File: src/rtl/phase_timer_pkg.sv
// Shared types and defaults for the phase countdown timer.
package phase_timer_pkg;

    localparam int unsigned SYNC_STAGES_DEF = 2;

    typedef enum logic [1:0] {
        ST_IDLE    = 2'd0,
        ST_RUN     = 2'd1,
        ST_PAUSED  = 2'd2,
        ST_EXPIRED = 2'd3
    } state_e;

endpackage

File: src/rtl/tick_sync.sv
// Synchronises one divided-clock input and emits a registered one-cycle
// pulse per rising edge, muted until the synchroniser has flushed after reset.
module tick_sync #(
    parameter int unsigned SYNC_STAGES = 2
) (
    input  logic clk,
    input  logic rst_n,
    input  logic async_i,
    output logic tick_o
);

    logic [SYNC_STAGES-1:0] sync_q;
    logic                   prev_q;
    logic [SYNC_STAGES:0]   arm_q;
    logic                   tick_q;
    logic                   tick_d;

    // arm_q fills with ones after reset; the top bit gates ticks so a level
    // already high at release cannot look like an edge.
    always_comb begin
        tick_d = arm_q[SYNC_STAGES] & sync_q[SYNC_STAGES-1] & ~prev_q;
    end

    always_ff @(posedge clk or negedge rst_n) begin
        if (!rst_n) begin
            sync_q <= '0;
            prev_q <= 1'b0;
            arm_q  <= '0;
            tick_q <= 1'b0;
        end else begin
            sync_q <= {sync_q[SYNC_STAGES-2:0], async_i};
            prev_q <= sync_q[SYNC_STAGES-1];
            arm_q  <= {arm_q[SYNC_STAGES-1:0], 1'b1};
            tick_q <= tick_d;
        end
    end

    assign tick_o = tick_q;

endmodule

File: src/rtl/phase_timer.sv
// Phase countdown timer: synchronised divided-clock ticks plus a seconds
// countdown with load/start/pause control and a one-cycle expiry pulse.
module phase_timer
    import phase_timer_pkg::*;
#(
    parameter int unsigned SYNC_STAGES = SYNC_STAGES_DEF,
    parameter int unsigned TIME_W      = 8
) (
    input  logic              clk,
    input  logic              rst_n,
    input  logic              clk_1hz,
    input  logic              clk_10hz,
    input  logic              clk_20hz,
    input  logic              clk_40hz,
    input  logic              load,
    input  logic [TIME_W-1:0] load_val,
    input  logic              start,
    input  logic              pause,
    output logic              tick_1hz,
    output logic              tick_10hz,
    output logic              tick_20hz,
    output logic              tick_40hz,
    output logic [TIME_W-1:0] remaining,
    output logic              running,
    output logic              done,
    output logic              expired
);

    state_e            state_q, state_d;
    logic [TIME_W-1:0] rem_q, rem_d;
    logic              done_q, done_d;

    tick_sync #(.SYNC_STAGES(SYNC_STAGES)) u_sync_1hz (
        .clk(clk), .rst_n(rst_n), .async_i(clk_1hz), .tick_o(tick_1hz)
    );
    tick_sync #(.SYNC_STAGES(SYNC_STAGES)) u_sync_10hz (
        .clk(clk), .rst_n(rst_n), .async_i(clk_10hz), .tick_o(tick_10hz)
    );
    tick_sync #(.SYNC_STAGES(SYNC_STAGES)) u_sync_20hz (
        .clk(clk), .rst_n(rst_n), .async_i(clk_20hz), .tick_o(tick_20hz)
    );
    tick_sync #(.SYNC_STAGES(SYNC_STAGES)) u_sync_40hz (
        .clk(clk), .rst_n(rst_n), .async_i(clk_40hz), .tick_o(tick_40hz)
    );

    // load overrides everything; a tick seen together with pause is dropped.
    always_comb begin
        state_d = state_q;
        rem_d   = rem_q;
        done_d  = 1'b0;
        if (load) begin
            rem_d   = load_val;
            state_d = ST_IDLE;
        end else begin
            case (state_q)
                ST_IDLE: begin
                    if (start && (rem_q != '0)) begin
                        state_d = ST_RUN;
                    end
                end
                ST_RUN: begin
                    if (pause) begin
                        state_d = ST_PAUSED;
                    end else if (tick_1hz && (rem_q != '0)) begin
                        rem_d = rem_q - 1'b1;
                        if (rem_q == TIME_W'(1)) begin
                            done_d  = 1'b1;
                            state_d = ST_EXPIRED;
                        end
                    end
                end
                ST_PAUSED: begin
                    if (!pause) begin
                        state_d = ST_RUN;
                    end
                end
                ST_EXPIRED: begin
                    state_d = ST_EXPIRED;
                end
                default: begin
                    state_d = ST_IDLE;
                end
            endcase
        end
    end

    always_ff @(posedge clk or negedge rst_n) begin
        if (!rst_n) begin
            state_q <= ST_IDLE;
            rem_q   <= '0;
            done_q  <= 1'b0;
        end else begin
            state_q <= state_d;
            rem_q   <= rem_d;
            done_q  <= done_d;
        end
    end

    assign remaining = rem_q;
    assign running   = (state_q == ST_RUN);
    assign expired   = (state_q == ST_EXPIRED);
    assign done      = done_q;

endmodule

File: config.mk
export PLATFORM = asap7
export DESIGN_NAME = phase_timer
export DESIGN_NICKNAME = d
export VERILOG_FILES = /design/src/rtl/phase_timer_pkg.sv /design/src/rtl/tick_sync.sv /design/src/rtl/phase_timer.sv
export SDC_FILE = /design/constraint.sdc
export NUM_CORES = 1
export LEC_CHECK = 0
export BUFFER_PORTS_ARGS = -buffer_cell BUFx2_ASAP7_75t_R
export CORE_UTILIZATION = 45
export CORNER = WC
export DETAILED_ROUTE_END_ITERATION = 16
export MAX_ROUTING_LAYER = M5
export PLACE_DENSITY = 0.69
export SLEW_MARGIN = 40
export SYNTH_ARGS = -nofsm -noshare
export SYNTH_HDL_FRONTEND = slang
export SYNTH_SLANG_ARGS = --single-unit
File: constraint.sdc
# times in ps, capacitances in fF
create_clock -name clk -period 595 [get_ports clk]
set_input_delay 178.5 -clock clk [delete_from_list [all_inputs] [get_ports clk]]
set_output_delay 178.5 -clock clk [all_outputs]
set_load 1 [all_outputs]
# Word-level counts from Yosys, hierarchy flattened
# Index checks and enable logic that the tools add are counted.
# totals
elab_cells,65
ff_bits,39
in_bits,17
output_inout_bits,15
# op_classes
n_reduce_logical,8
mux,16
addsub,1
n_eq_ne,9
bitwise_logic,12
# op_table
op,n
$mux 8,4
$mux 2,6
$and 1x1->1,8
$eq 8x1->1 const B,1
$ne 4x3->1 const B,2
$pmux 2 s4,1
$reduce_bool 8->1,1
$sub 8x1->8 const B,1
$ne 3x3->1 const B,2
$mux 1,5
$eq 2x2->1 const B,2
$not 1->1,4
$reduce_and 4->1,1
$reduce_bool 2->1,2
$reduce_and 3->1,1
$eq 2x1->1 const B,1
$logic_and 1x1->1,2
$logic_not 2->1,1
$ne 2x2->1 const B,1

# Depth between registers and ports, before layout
# Gate-level depths: netlist of run 1.
# depth
word_depth,6
ltp_mapped,6
depth_no_buf,4

# Cells and area by module
# Synthesis of run 1 repeated with hierarchy kept, for this count alone.
# hier_totals
cells_unflattened,148
area_unflattened_um2,24.305
# modules_own_cells
module,area_per_inst_um2,cells_each,n_inst,seq_area_each_um2
tick_sync,3.208,15,4,2.654
phase_timer,11.474,88,1,4.170

# Worst setup path before layout of run 1
# Ideal clock, no wire load.
# synth_timing
kind,input -> register
startpoint,input port pause
endpoint,"register rem_q[4], in the netlist remaining[4]"
n_path_buf,1
setup_slack_ps,164.1
required_ps,584.4
arrival_ps,420.3
setup_ps,10.6
stages,4
path_cell_list,OR4x2 > OR5x1 > OA211x2 > BUFx6f
# synth_between
elab_chain_len,2
# synth_lines
item,line_no,source
"start, declared",phase_timer.sv:18,"input logic pause,"
$ne 2x2->1 (no source line),--,
$reduce_and 3->1 (no source line),--,
"end signal, assigned",phase_timer.sv:94,rem_q <= rem_d;
"end, declared",phase_timer.sv:30,"logic [TIME_W-1:0] rem_q, rem_d;"
# No other way between the ends.
# A chain may end at the register's enable or synchronous reset.

# Final worst setup path of run 1
# layout_timing
startpoint,"register rem_q[0], in the netlist remaining[0]"
endpoint,output port remaining[0]
# layout_rtl
item,line_no,source
"end, declared",phase_timer.sv:23,"output logic [TIME_W-1:0] remaining,"
# No word-level cell between the ends.

==> results.sh, run 1 <==
export IMPL_cts_tree="done"
export IMPL_crit_path_top_delay_cell="DFFASRHQNx1"
export IMPL_switching_share_pct=31.3
export IMPL_rsz0062_at_grt="no"
export IMPL_p_leak_nw=209
export IMPL_placedCellCount=235
export IMPL_fin_crit_sh_pct=86.8
export IMPL_relSlewSlack_pct=43.1
export IMPL_synth_cell_types=30
export IMPL_fp_row_count=24
export IMPL_wl_per_cell_um=1.43
export IMPL_cts_buffers=5
export IMPL_place_congestion=0.573
export IMPL_ant_nets=0
export IMPL_p_seq_share_pct=50.3
export IMPL_finalHoldViolCount=0
export IMPL_chipHeight_um=8.81
export IMPL_synth_seq_area_share_pct=54.5
export IMPL_cts_buffer_depth=2
export IMPL_final_common_cell="BUFx2"
export IMPL_fin_tns_setup_ps=0
export IMPL_grt_max_degree=15
export IMPL_arrival_ps=338
export IMPL_io_pins=32
export IMPL_avgSynthCellArea_um2=0.156
export IMPL_critPathLaunchType="register"
export IMPL_fin_area_um2=25.6
export IMPL_p_sw_mw=0.0266
export IMPL_clock_root_buffer="BUFx2"
export IMPL_path_buf_inv=2
export IMPL_drt_iter0_drc=37
export IMPL_path_class="reg -> out"
export IMPL_die_x_um=8.81
export IMPL_final_cells=242
export IMPL_dieArea_um2=77.5
export IMPL_drive_gt1_share_pct=35.6
export IMPL_place_area_um2=25.0
export IMPL_core_area_um2=43.7
export IMPL_internal_power_mw=0.0583
export IMPL_synth_seq_cells=30
export IMPL_grt_ovfl_total=0
export IMPL_via_count=1379
export IMPL_clk_latency_ps=73
export IMPL_cp_top_family="flip-flops"
export IMPL_tightest_slew_ps=182
export IMPL_hold_buffers=0
export IMPL_hold_path_class="reg -> reg"
export IMPL_cp_max_fo=12
export IMPL_cp_cell_sequence="INVx1 > BUFx2"
export IMPL_synthArstFlopShare_pct=100
export IMPL_drtPass1Iterations=2
export IMPL_drt_total_wl_um=347
export IMPL_synth_main_ff_cell="DFFASRHQNx1"
export IMPL_outcome="finished clean"
export IMPL_netlist_instances=134
export IMPL_start_util_pct=47.7
export IMPL_clkTransAtPathRegs_ps=44
export IMPL_max_cap_violations=0
export IMPL_setup_viol=0
export IMPL_cp_end_kind="output pin"
export IMPL_required_ps=417
export IMPL_route_detailed_drc=0
export IMPL_clkSinkCount=30
export IMPL_syn_to_final_growth_pct=23.0
export IMPL_grt_pass1_vias=1320
export IMPL_h_tree_depth=2
export IMPL_ir_drop_uv=736
export IMPL_combPwrFrac_pct=18.2
export IMPL_ys_warn_count=1
export IMPL_cts_repair_resized=0
export IMPL_finClkSkew_ps=6.96
export IMPL_powerDensity_nw_per_um2=3320
export IMPL_clkPwrFrac_pct=31.5
export IMPL_netlist_area_um2=20.8
export IMPL_clock_fmax_mhz=1940
export IMPL_layout_common_cells="36 x BUFx2, 31 x TIEHIx1, 30 x DFFASRHQNx1, 28 x INVx1, 8 x NAND2x1"
export IMPL_diodes=0
export IMPL_dp_hpwl_um=269
export IMPL_max_stage_delay_ps=160
export IMPL_vias_per_cell=5.70
export IMPL_maxSlewViolCount=0
export IMPL_final_min_clock_period_ps=517
export IMPL_track_usage_pct=7.61
export IMPL_finalNetCount=211
export IMPL_portBuffers=31
export IMPL_postCtsSetupRepairBufs=0
export IMPL_grt_pass1_wl_um=578
export IMPL_p_total_mw=0.0852
==> kinds of logic after synthesis <==
family | share of synthesized area, %
other cells | 0.210
compound gates | 10.1
buf+inv | 11.4
simple gates | 23.0
flops | 54.5
xor+xnor | 0.769
==> cell usage after synthesis (3+ instances only) <==
library cell,n,area (um2)
DFFASRHQNx1,30,11.4
INVx1,28,1.22
NAND2x1,8,0.700
AND2x2,7,0.612
AND3x1,7,0.612
NOR2x1,6,0.525
OA211x2,6,0.700
OR4x2,5,0.583
BUFx2,4,0.292
BUFx6f,4,0.583
OA22x2,3,0.437
OR3x1,3,0.262
OR5x1,3,0.350
==> stage by stage <==
step	util (%)	hold WS (ps)	setup slack, ps
after CTS	58.6	62.9	81.7
after global placement	56.6	67.3	127
after detailed placement	57.2	67.8	118
final	58.6	61.5	78.3
after global routing	58.6	62.7	65.7
after floorplan	-	67.2	164
==> worst register-to-register path: stages, from the launching register on <==
cell	delay, ps
DFFASRHQNx1	160
AND5x1	84
XNOR2x2	56
OR3x1	45
OA211x2	56
==> worst paths after layout <==
| kind | from | depth (start not counted) | endpoint | slack (ps) |
|---|---|---|---|---|
| worst max-delay path | remaining[0]$_DFFE_PN0P_ | 2 | remaining[0] | 78 |
| worst min-delay path | u_sync_40hz.arm_q[0]$_DFF_PN0_ | 1 | u_sync_40hz.arm_q[1]$_DFF_PN0_ | 61 |
| worst max register to register | remaining[0]$_DFFE_PN0P_ | 4 | remaining[5]$_DFFE_PN0P_ | 195 |
| worst min register to register | u_sync_40hz.arm_q[0]$_DFF_PN0_ | 1 | u_sync_40hz.arm_q[1]$_DFF_PN0_ | 61 |
| max in group asynchronous | rst_n | 3 | u_sync_20hz.tick_o$_DFF_PN0_ | 382 |
| min in group asynchronous | rst_n | 1 | remaining[0]$_DFFE_PN0P_ | 96 |
==> flip-flops by register name, summed over array words and instances (netlist names) <==
register / count
remaining: 8
state_q: 2
u_sync_10hz.sync_q: 2
u_sync_1hz.sync_q: 2
u_sync_20hz.sync_q: 2
u_sync_40hz.arm_q: 2
u_sync_40hz.sync_q: 2
done: 1
u_sync_10hz.arm_q: 1
u_sync_10hz.prev_q: 1
u_sync_10hz.tick_o: 1
u_sync_1hz.prev_q: 1
u_sync_1hz.tick_o: 1
u_sync_20hz.prev_q: 1
u_sync_20hz.tick_o: 1
u_sync_40hz.prev_q: 1
u_sync_40hz.tick_o: 1
==> area by class of cell <==
class | count | area, um2
sequential | 30 | 11.4
fill | 253 | 18.1
tap | 48 | 1.40
multi-input combinational | 64 | 7.06
tie | 31 | 1.36
clock inverter | 1 | 0.0729
inverter | 29 | 1.30
clock buffer | 6 | 0.539
timing repair buffer | 33 | 2.55
==> routing by layer <==
layer  wire [um]  global-route usage [%]  share of wire [%]
M5            12                    2.47                3.5
M2           136                    13.3                 39
M4            32                    2.20                9.2
M6             0                       -                  0
M3           166                    10.8                 48
M7             0                       -                  0
==> power by group through the flow <==
stage	Combinational, mW	Sequential (mW)	Clock, mW
2_1_floorplan	0.0139	0.0423	0
3_3_place_gp	0.0147	0.0437	0
3_5_place_dp	0.0154	0.0439	0
4_1_cts	0.0155	0.0428	0.0272
5_1_grt	0.0163	0.0432	0.0286
6_report	0.0155	0.0429	0.0268
Power figures use the tool's default switching activity.
==> inputs of run 2 (changes only) <==
--- a/config.mk
+++ b/config.mk
@@ -8,6 +8,7 @@
 export BUFFER_PORTS_ARGS = -buffer_cell BUFx2_ASAP7_75t_R
 export CORE_UTILIZATION = 45
 export CORNER = WC
+export CTS_BUF_LIST = BUFx8_ASAP7_75t_R
 export DETAILED_ROUTE_END_ITERATION = 16
 export MAX_ROUTING_LAYER = M5
 export PLACE_DENSITY = 0.69
==> results.sh, run 2 (synthesis results as in run 1) <==
export IMPL_outcome="finished clean"
export IMPL_hold_path_class="reg -> reg"
export IMPL_fin_tns_setup_ps=0
export IMPL_fin_crit_sh_pct=84.0
export IMPL_dieArea_um2=77.5
export IMPL_finClkSkew_ps=3.02
export IMPL_core_area_um2=43.7
export IMPL_required_ps=417
export IMPL_drtPass1Iterations=3
export IMPL_via_count=1338
export IMPL_cts_buffer_depth=2
export IMPL_grt_pass1_vias=1304
export IMPL_clock_root_buffer="BUFx8"
export IMPL_max_cap_violations=0
export IMPL_wl_per_cell_um=1.43
export IMPL_grt_max_degree=15
export IMPL_cts_tree="done"
export IMPL_dp_hpwl_um=269
export IMPL_finalHoldViolCount=0
export IMPL_chipHeight_um=8.81
export IMPL_critPathLaunchType="register"
export IMPL_wl_m3_um=165
export IMPL_start_util_pct=47.7
export IMPL_grt_ovfl_total=0
export IMPL_diodes=0
export IMPL_cts_repair_resized=0
export IMPL_wl_m2_um=136
export IMPL_dp_slack_ps=118
export IMPL_hold_slack_ps=66.5
export IMPL_setup_viol=0
export IMPL_wl_m4_um=31
export IMPL_cp_max_fo=12
export IMPL_grt_pass1_wl_um=576
export IMPL_clkTransAtPathRegs_ps=20
export IMPL_route_detailed_drc=0
export IMPL_hold_buffers=0
export IMPL_p_leak_nw=221
export IMPL_die_x_um=8.81
export IMPL_clock_fmax_mhz=2000
export IMPL_cts_buffers=5
export IMPL_track_usage_pct=7.61
export IMPL_final_min_clock_period_ps=500
export IMPL_fp_row_count=24
export IMPL_arrival_ps=321
export IMPL_portBuffers=31
export IMPL_powerDensity_nw_per_um2=3890
export IMPL_clkSinkCount=30
export IMPL_path_class="reg -> out"
export IMPL_drive_gt1_share_pct=35.6
export IMPL_place_congestion=0.573
export IMPL_largest_reg_flops=8
export IMPL_ir_drop_uv=1110
export IMPL_fillers=251
export IMPL_rsz0062_at_grt="no"
export IMPL_cp_end_kind="output pin"
export IMPL_drt_iter0_drc=28
export IMPL_setup_ws_ps=95.5
export IMPL_vias_per_cell=5.53
export IMPL_io_pins=32
export IMPL_syn_to_final_growth_pct=25.5
export IMPL_tightest_slew_ps=179
export IMPL_ant_nets=0
export IMPL_clk_latency_ps=65
export IMPL_maxSlewViolCount=0
export IMPL_relSlewSlack_pct=44.0
export IMPL_p_total_mw=0.102
export IMPL_drt_total_wl_um=345
export IMPL_h_tree_depth=2
export IMPL_finalNetCount=211
export IMPL_postCtsSetupRepairBufs=0
export IMPL_layout_common_cells="31 x TIEHIx1, 31 x BUFx2, 30 x DFFASRHQNx1, 28 x INVx1, 8 x NAND2x1"
run 2: cell types whose count changed in the layout (fill, tap and decap cells not counted):
cell | previous run | this run
BUFx2 | 36 | 31
BUFx8 | 1 | 6
run 2: report_power, final:
group / switching, mW / internal, mW / leakage, nW
clock: 0.0158 / 0.0272 / 20.9
combinational: 0.00743 / 0.00793 / 129
sequential: 0.00408 / 0.0391 / 71.1
run 2: through the flow:
step,cells,utilization [%],cell area [um2]
2_1_floorplan,164,-,22.2
3_3_place_gp,233,56.6,24.7
3_5_place_dp,235,57.2,25.0
4_1_cts,242,59.8,26.2
5_1_grt,242,59.8,26.2
6_report,242,59.8,26.2
run 2: cell type report:
cell class,instances,area [um2],share of cell area [%]
Timing Repair Buffer,33,2.55,9.75
Tap cell,48,1.40,5.35
Sequential cell,30,11.4,43.5
Multi-Input combinational cell,64,7.06,27.0
Clock inverter,1,0.0729,0.279
Tie cell,31,1.36,5.18
Inverter,29,1.30,4.96
Clock buffer,6,1.05,4.01
run 2: path summary, 6_finish.rpt:
path | startpoint | slack [ps] | to | depth (start not counted)
worst max-delay path | remaining[0]$_DFFE_PN0P_ | 95 | remaining[0] | 2
worst min-delay path | u_sync_40hz.arm_q[0]$_DFF_PN0_ | 67 | u_sync_40hz.arm_q[1]$_DFF_PN0_ | 1
worst max register to register | remaining[0]$_DFFE_PN0P_ | 198 | remaining[5]$_DFFE_PN0P_ | 4
worst min register to register | u_sync_40hz.arm_q[0]$_DFF_PN0_ | 67 | u_sync_40hz.arm_q[1]$_DFF_PN0_ | 1
max in group asynchronous | rst_n | 374 | u_sync_20hz.tick_o$_DFF_PN0_ | 3
min in group asynchronous | rst_n | 112 | remaining[7]$_DFFE_PN0P_ | 1
run 2: critical path: stages (launching register included):
cell	delay, ps
DFFASRHQNx1	151
INVx1	57
BUFx2	46
run 2: per-layer routing:
layer | track usage [%] | vias to the layer above | share of wire (%)
M1 | - | 523 | -
M2 | 13.5 | 712 | 39
M3 | 10.7 | 88 | 48
M4 | 2.47 | 15 | 9.0
M5 | 2.13 | 0 | 3.2
M6 | - | 0 | 0
M7 | - | - | 0
==> inputs of run 3 (changes only) <==
--- a/config.mk
+++ b/config.mk
@@ -5,13 +5,14 @@
 export SDC_FILE = /design/constraint.sdc
 export NUM_CORES = 1
 export LEC_CHECK = 0
+export ABC_AREA = 1
 export BUFFER_PORTS_ARGS = -buffer_cell BUFx2_ASAP7_75t_R
 export CORE_UTILIZATION = 45
 export CORNER = WC
 export CTS_BUF_LIST = BUFx8_ASAP7_75t_R
 export DETAILED_ROUTE_END_ITERATION = 16
 export MAX_ROUTING_LAYER = M5
-export PLACE_DENSITY = 0.69
+export PLACE_DENSITY = 0.72
 export SLEW_MARGIN = 40
 export SYNTH_ARGS = -nofsm -noshare
 export SYNTH_HDL_FRONTEND = slang
==> constraint.sdc (replaced) <==
# times in ps, capacitances in fF
create_clock -name clk -period 420 [get_ports clk]
set_input_delay 126 -clock clk [delete_from_list [all_inputs] [get_ports clk]]
set_output_delay 126 -clock clk [all_outputs]
set_load 1 [all_outputs]
==> results.sh, run 3 <==
export IMPL_route_detailed_drc=0
export IMPL_final_common_cell="BUFx2"
export IMPL_maxSlewViolCount=0
export IMPL_required_ps=294
export IMPL_track_usage_pct=7.21
export IMPL_via_count=1343
export IMPL_p_total_mw=0.154
export IMPL_clock_root_buffer="BUFx8"
export IMPL_cts_repair_resized=0
export IMPL_largest_reg_flops=8
export IMPL_ant_nets=0
export IMPL_finalHoldViolCount=0
export IMPL_dp_hpwl_um=262
export IMPL_outcome="finished clean"
export IMPL_syn_to_final_growth_pct=30.5
export IMPL_rsz0062_at_grt="no"
export IMPL_layout_common_cells="39 x BUFx2, 32 x INVx1, 31 x TIEHIx1, 30 x DFFASRHQNx1, 16 x NAND2x1"
export IMPL_dp_slack_ps=37.2
export IMPL_ys_top_cells_by_area="DFFASRHQNx1 53%, INVx1 6.5%, NAND2x1 6.5%, OAI21x1 5.4%, NOR2x1 5.3%"
export IMPL_powerDensity_nw_per_um2=5470
export IMPL_synthArstFlopShare_pct=100
export IMPL_hold_path_class="in -> async"
export IMPL_setup_viol=0
export IMPL_vias_per_cell=4.94
export IMPL_clk_latency_ps=65
export IMPL_drt_total_wl_um=314
export IMPL_fin_crit_sh_pct=96.4
export IMPL_wl_per_cell_um=1.15
export IMPL_synth_common_cells="32 x INVx1, 30 x DFFASRHQNx1, 16 x NAND2x1"
export IMPL_cp_end_kind="output pin"
export IMPL_drtPass1Iterations=2
export IMPL_reg2reg_depth=6
export IMPL_r2r_start="remaining[3]$_DFFE_PN0P_"
export IMPL_crit_path_top_delay_cell="DFFASRHQNx1"
export IMPL_netlist_area_um2=21.6
export IMPL_cts_tree="done"
export IMPL_max_cap_violations=0
export IMPL_yosys_area_top_type="DFFASRHQNx1"
export IMPL_multiInputGateArea_um2=8.22
export IMPL_finalNetCount=239
export IMPL_drive_gt1_share_pct=29.3
export IMPL_synth_seq_cells=30
export IMPL_drt_iter0_drc=9
export IMPL_cts_buffer_depth=2
export IMPL_dieArea_um2=79.7
export IMPL_arrival_ps=279
export IMPL_clock_fmax_mhz=2470
export IMPL_final_util_pct=60.9
export IMPL_synth_seq_area_share_pct=52.6
export IMPL_netlist_instances=147
export IMPL_grt_max_degree=13
export IMPL_cts_buffers=5
export IMPL_relSlewSlack_pct=75.7
export IMPL_postCtsSetupRepairBufs=1
export IMPL_finClkSkew_ps=2.34
export IMPL_fin_tns_setup_ps=0
export IMPL_final_min_clock_period_ps=405
export IMPL_synth_most_common_cell="INVx1"
export IMPL_clkSinkCount=30
export IMPL_diodes=0
export IMPL_ir_drop_uv=1660
export IMPL_max_stage_delay_ps=96
export IMPL_cp_startpoint="state_q[1]$_DFFE_PN0P_"
export IMPL_start_util_pct=46.7
export IMPL_chipHeight_um=8.93
export IMPL_cp_cell_sequence="INVx1 > NOR2x1 > BUFx2"
export IMPL_place_congestion=0.534
export IMPL_fillers=255
export IMPL_h_tree_depth=2
export IMPL_p_leak_nw=237
export IMPL_setup_ws_ps=15.0
export IMPL_ys_warn_count=1
export IMPL_die_x_um=8.93
export IMPL_clkTransAtPathRegs_ps=19
export IMPL_tightest_slew_ps=77.8
export IMPL_netlist_area_leader_share_pct=52.6
export IMPL_grt_pass1_wl_um=545
export IMPL_portBuffers=31
export IMPL_hold_buffers=0
export IMPL_fp_row_count=25
export IMPL_path_class="reg -> out"
export IMPL_cp_max_fo=3
export IMPL_synth_main_ff_cell="DFFASRHQNx1"
export IMPL_final_seq_area_um2=11.4
export IMPL_io_pins=32
export IMPL_grt_ovfl_total=0
export IMPL_synth_cell_types=24
export IMPL_avgSynthCellArea_um2=0.147
export IMPL_critPathLaunchType="register"
export IMPL_grt_pass1_vias=1375
export IMPL_core_area_um2=46.3
run 3: cell types whose count changed after synthesis, sizes merged, moves of 3 or more:
cell,change
AND4,-3
AO21,+4
AOI21,+8
BUF,-6
INV,+5
NAND2,+9
NOR2,+8
OA211,-6
OA22,-3
OAI21,+10
OR3,-3
OR4,-5
OR5,-3
run 3: metrics by stage:
stage / hold WS [ps] / instances / area, um2
2_1_floorplan: 67.2 / 177 / 22.9
3_3_place_gp: 67.3 / 262 / 26.8
3_5_place_dp: 68.5 / 264 / 27.1
4_1_cts: 61.0 / 272 / 28.2
5_1_grt: 59.6 / 272 / 28.2
6_report: 61.3 / 272 / 28.2
run 3: area by class of cell:
cell class                 count  share of cell area, %
clock buffer                   5                   3.10
multi-input combinational     78                   29.2
tap                           50                   5.17
sequential                    30                   40.3
inverter                      34                   5.38
clock inverter                 2                  0.414
tie                           31                   4.81
timing repair buffer          42                   11.6
run 3: worst max-delay path, delay by kind of cell, from the launching register on:
kind / cells / cell delay, ps
AND/OR/NAND/NOR: 1 / 37
buffers and inverters: 2 / 81
flip-flops: 1 / 96
run 3: final timing paths:
check,slack (ps),to
min in group clk,62,u_sync_40hz.sync_q[0]$_DFF_PN0_
worst max-delay path,15,running
worst max register to register,34,remaining[6]$_DFFE_PN0P_
worst min-delay path,61,u_sync_20hz.sync_q[1]$_DFF_PN0_
max in group asynchronous,290,state_q[0]$_DFFE_PN0P_
worst min register to register,66,u_sync_10hz.arm_q[2]$_DFF_PN0_
run 3: kinds of logic after synthesis:
family,share of synthesized area [%]
xor gates and xnor gates,2.23
and+or+nand+nor,20.2
DFF,52.6
buffers and inverters,9.11
other,0.202
AOI/OAI and AO/OA,15.7
run 3: layer usage:
layer / GRT usage [%] / vias up / wire [um]
M1: - / 560 / -
M2: 11.2 / 711 / 124
M3: 10.6 / 51 / 144
M4: 2.62 / 21 / 23
M5: 2.91 / 0 / 21
M6: - / 0 / 0
M7: - / - / 0
run 3: power by group:
group / switching (mW) / internal [mW] / leakage, nW
combinational: 0.0220 / 0.0172 / 147
clock: 0.0220 / 0.0325 / 17.9
sequential: 0.00334 / 0.0571 / 71.6
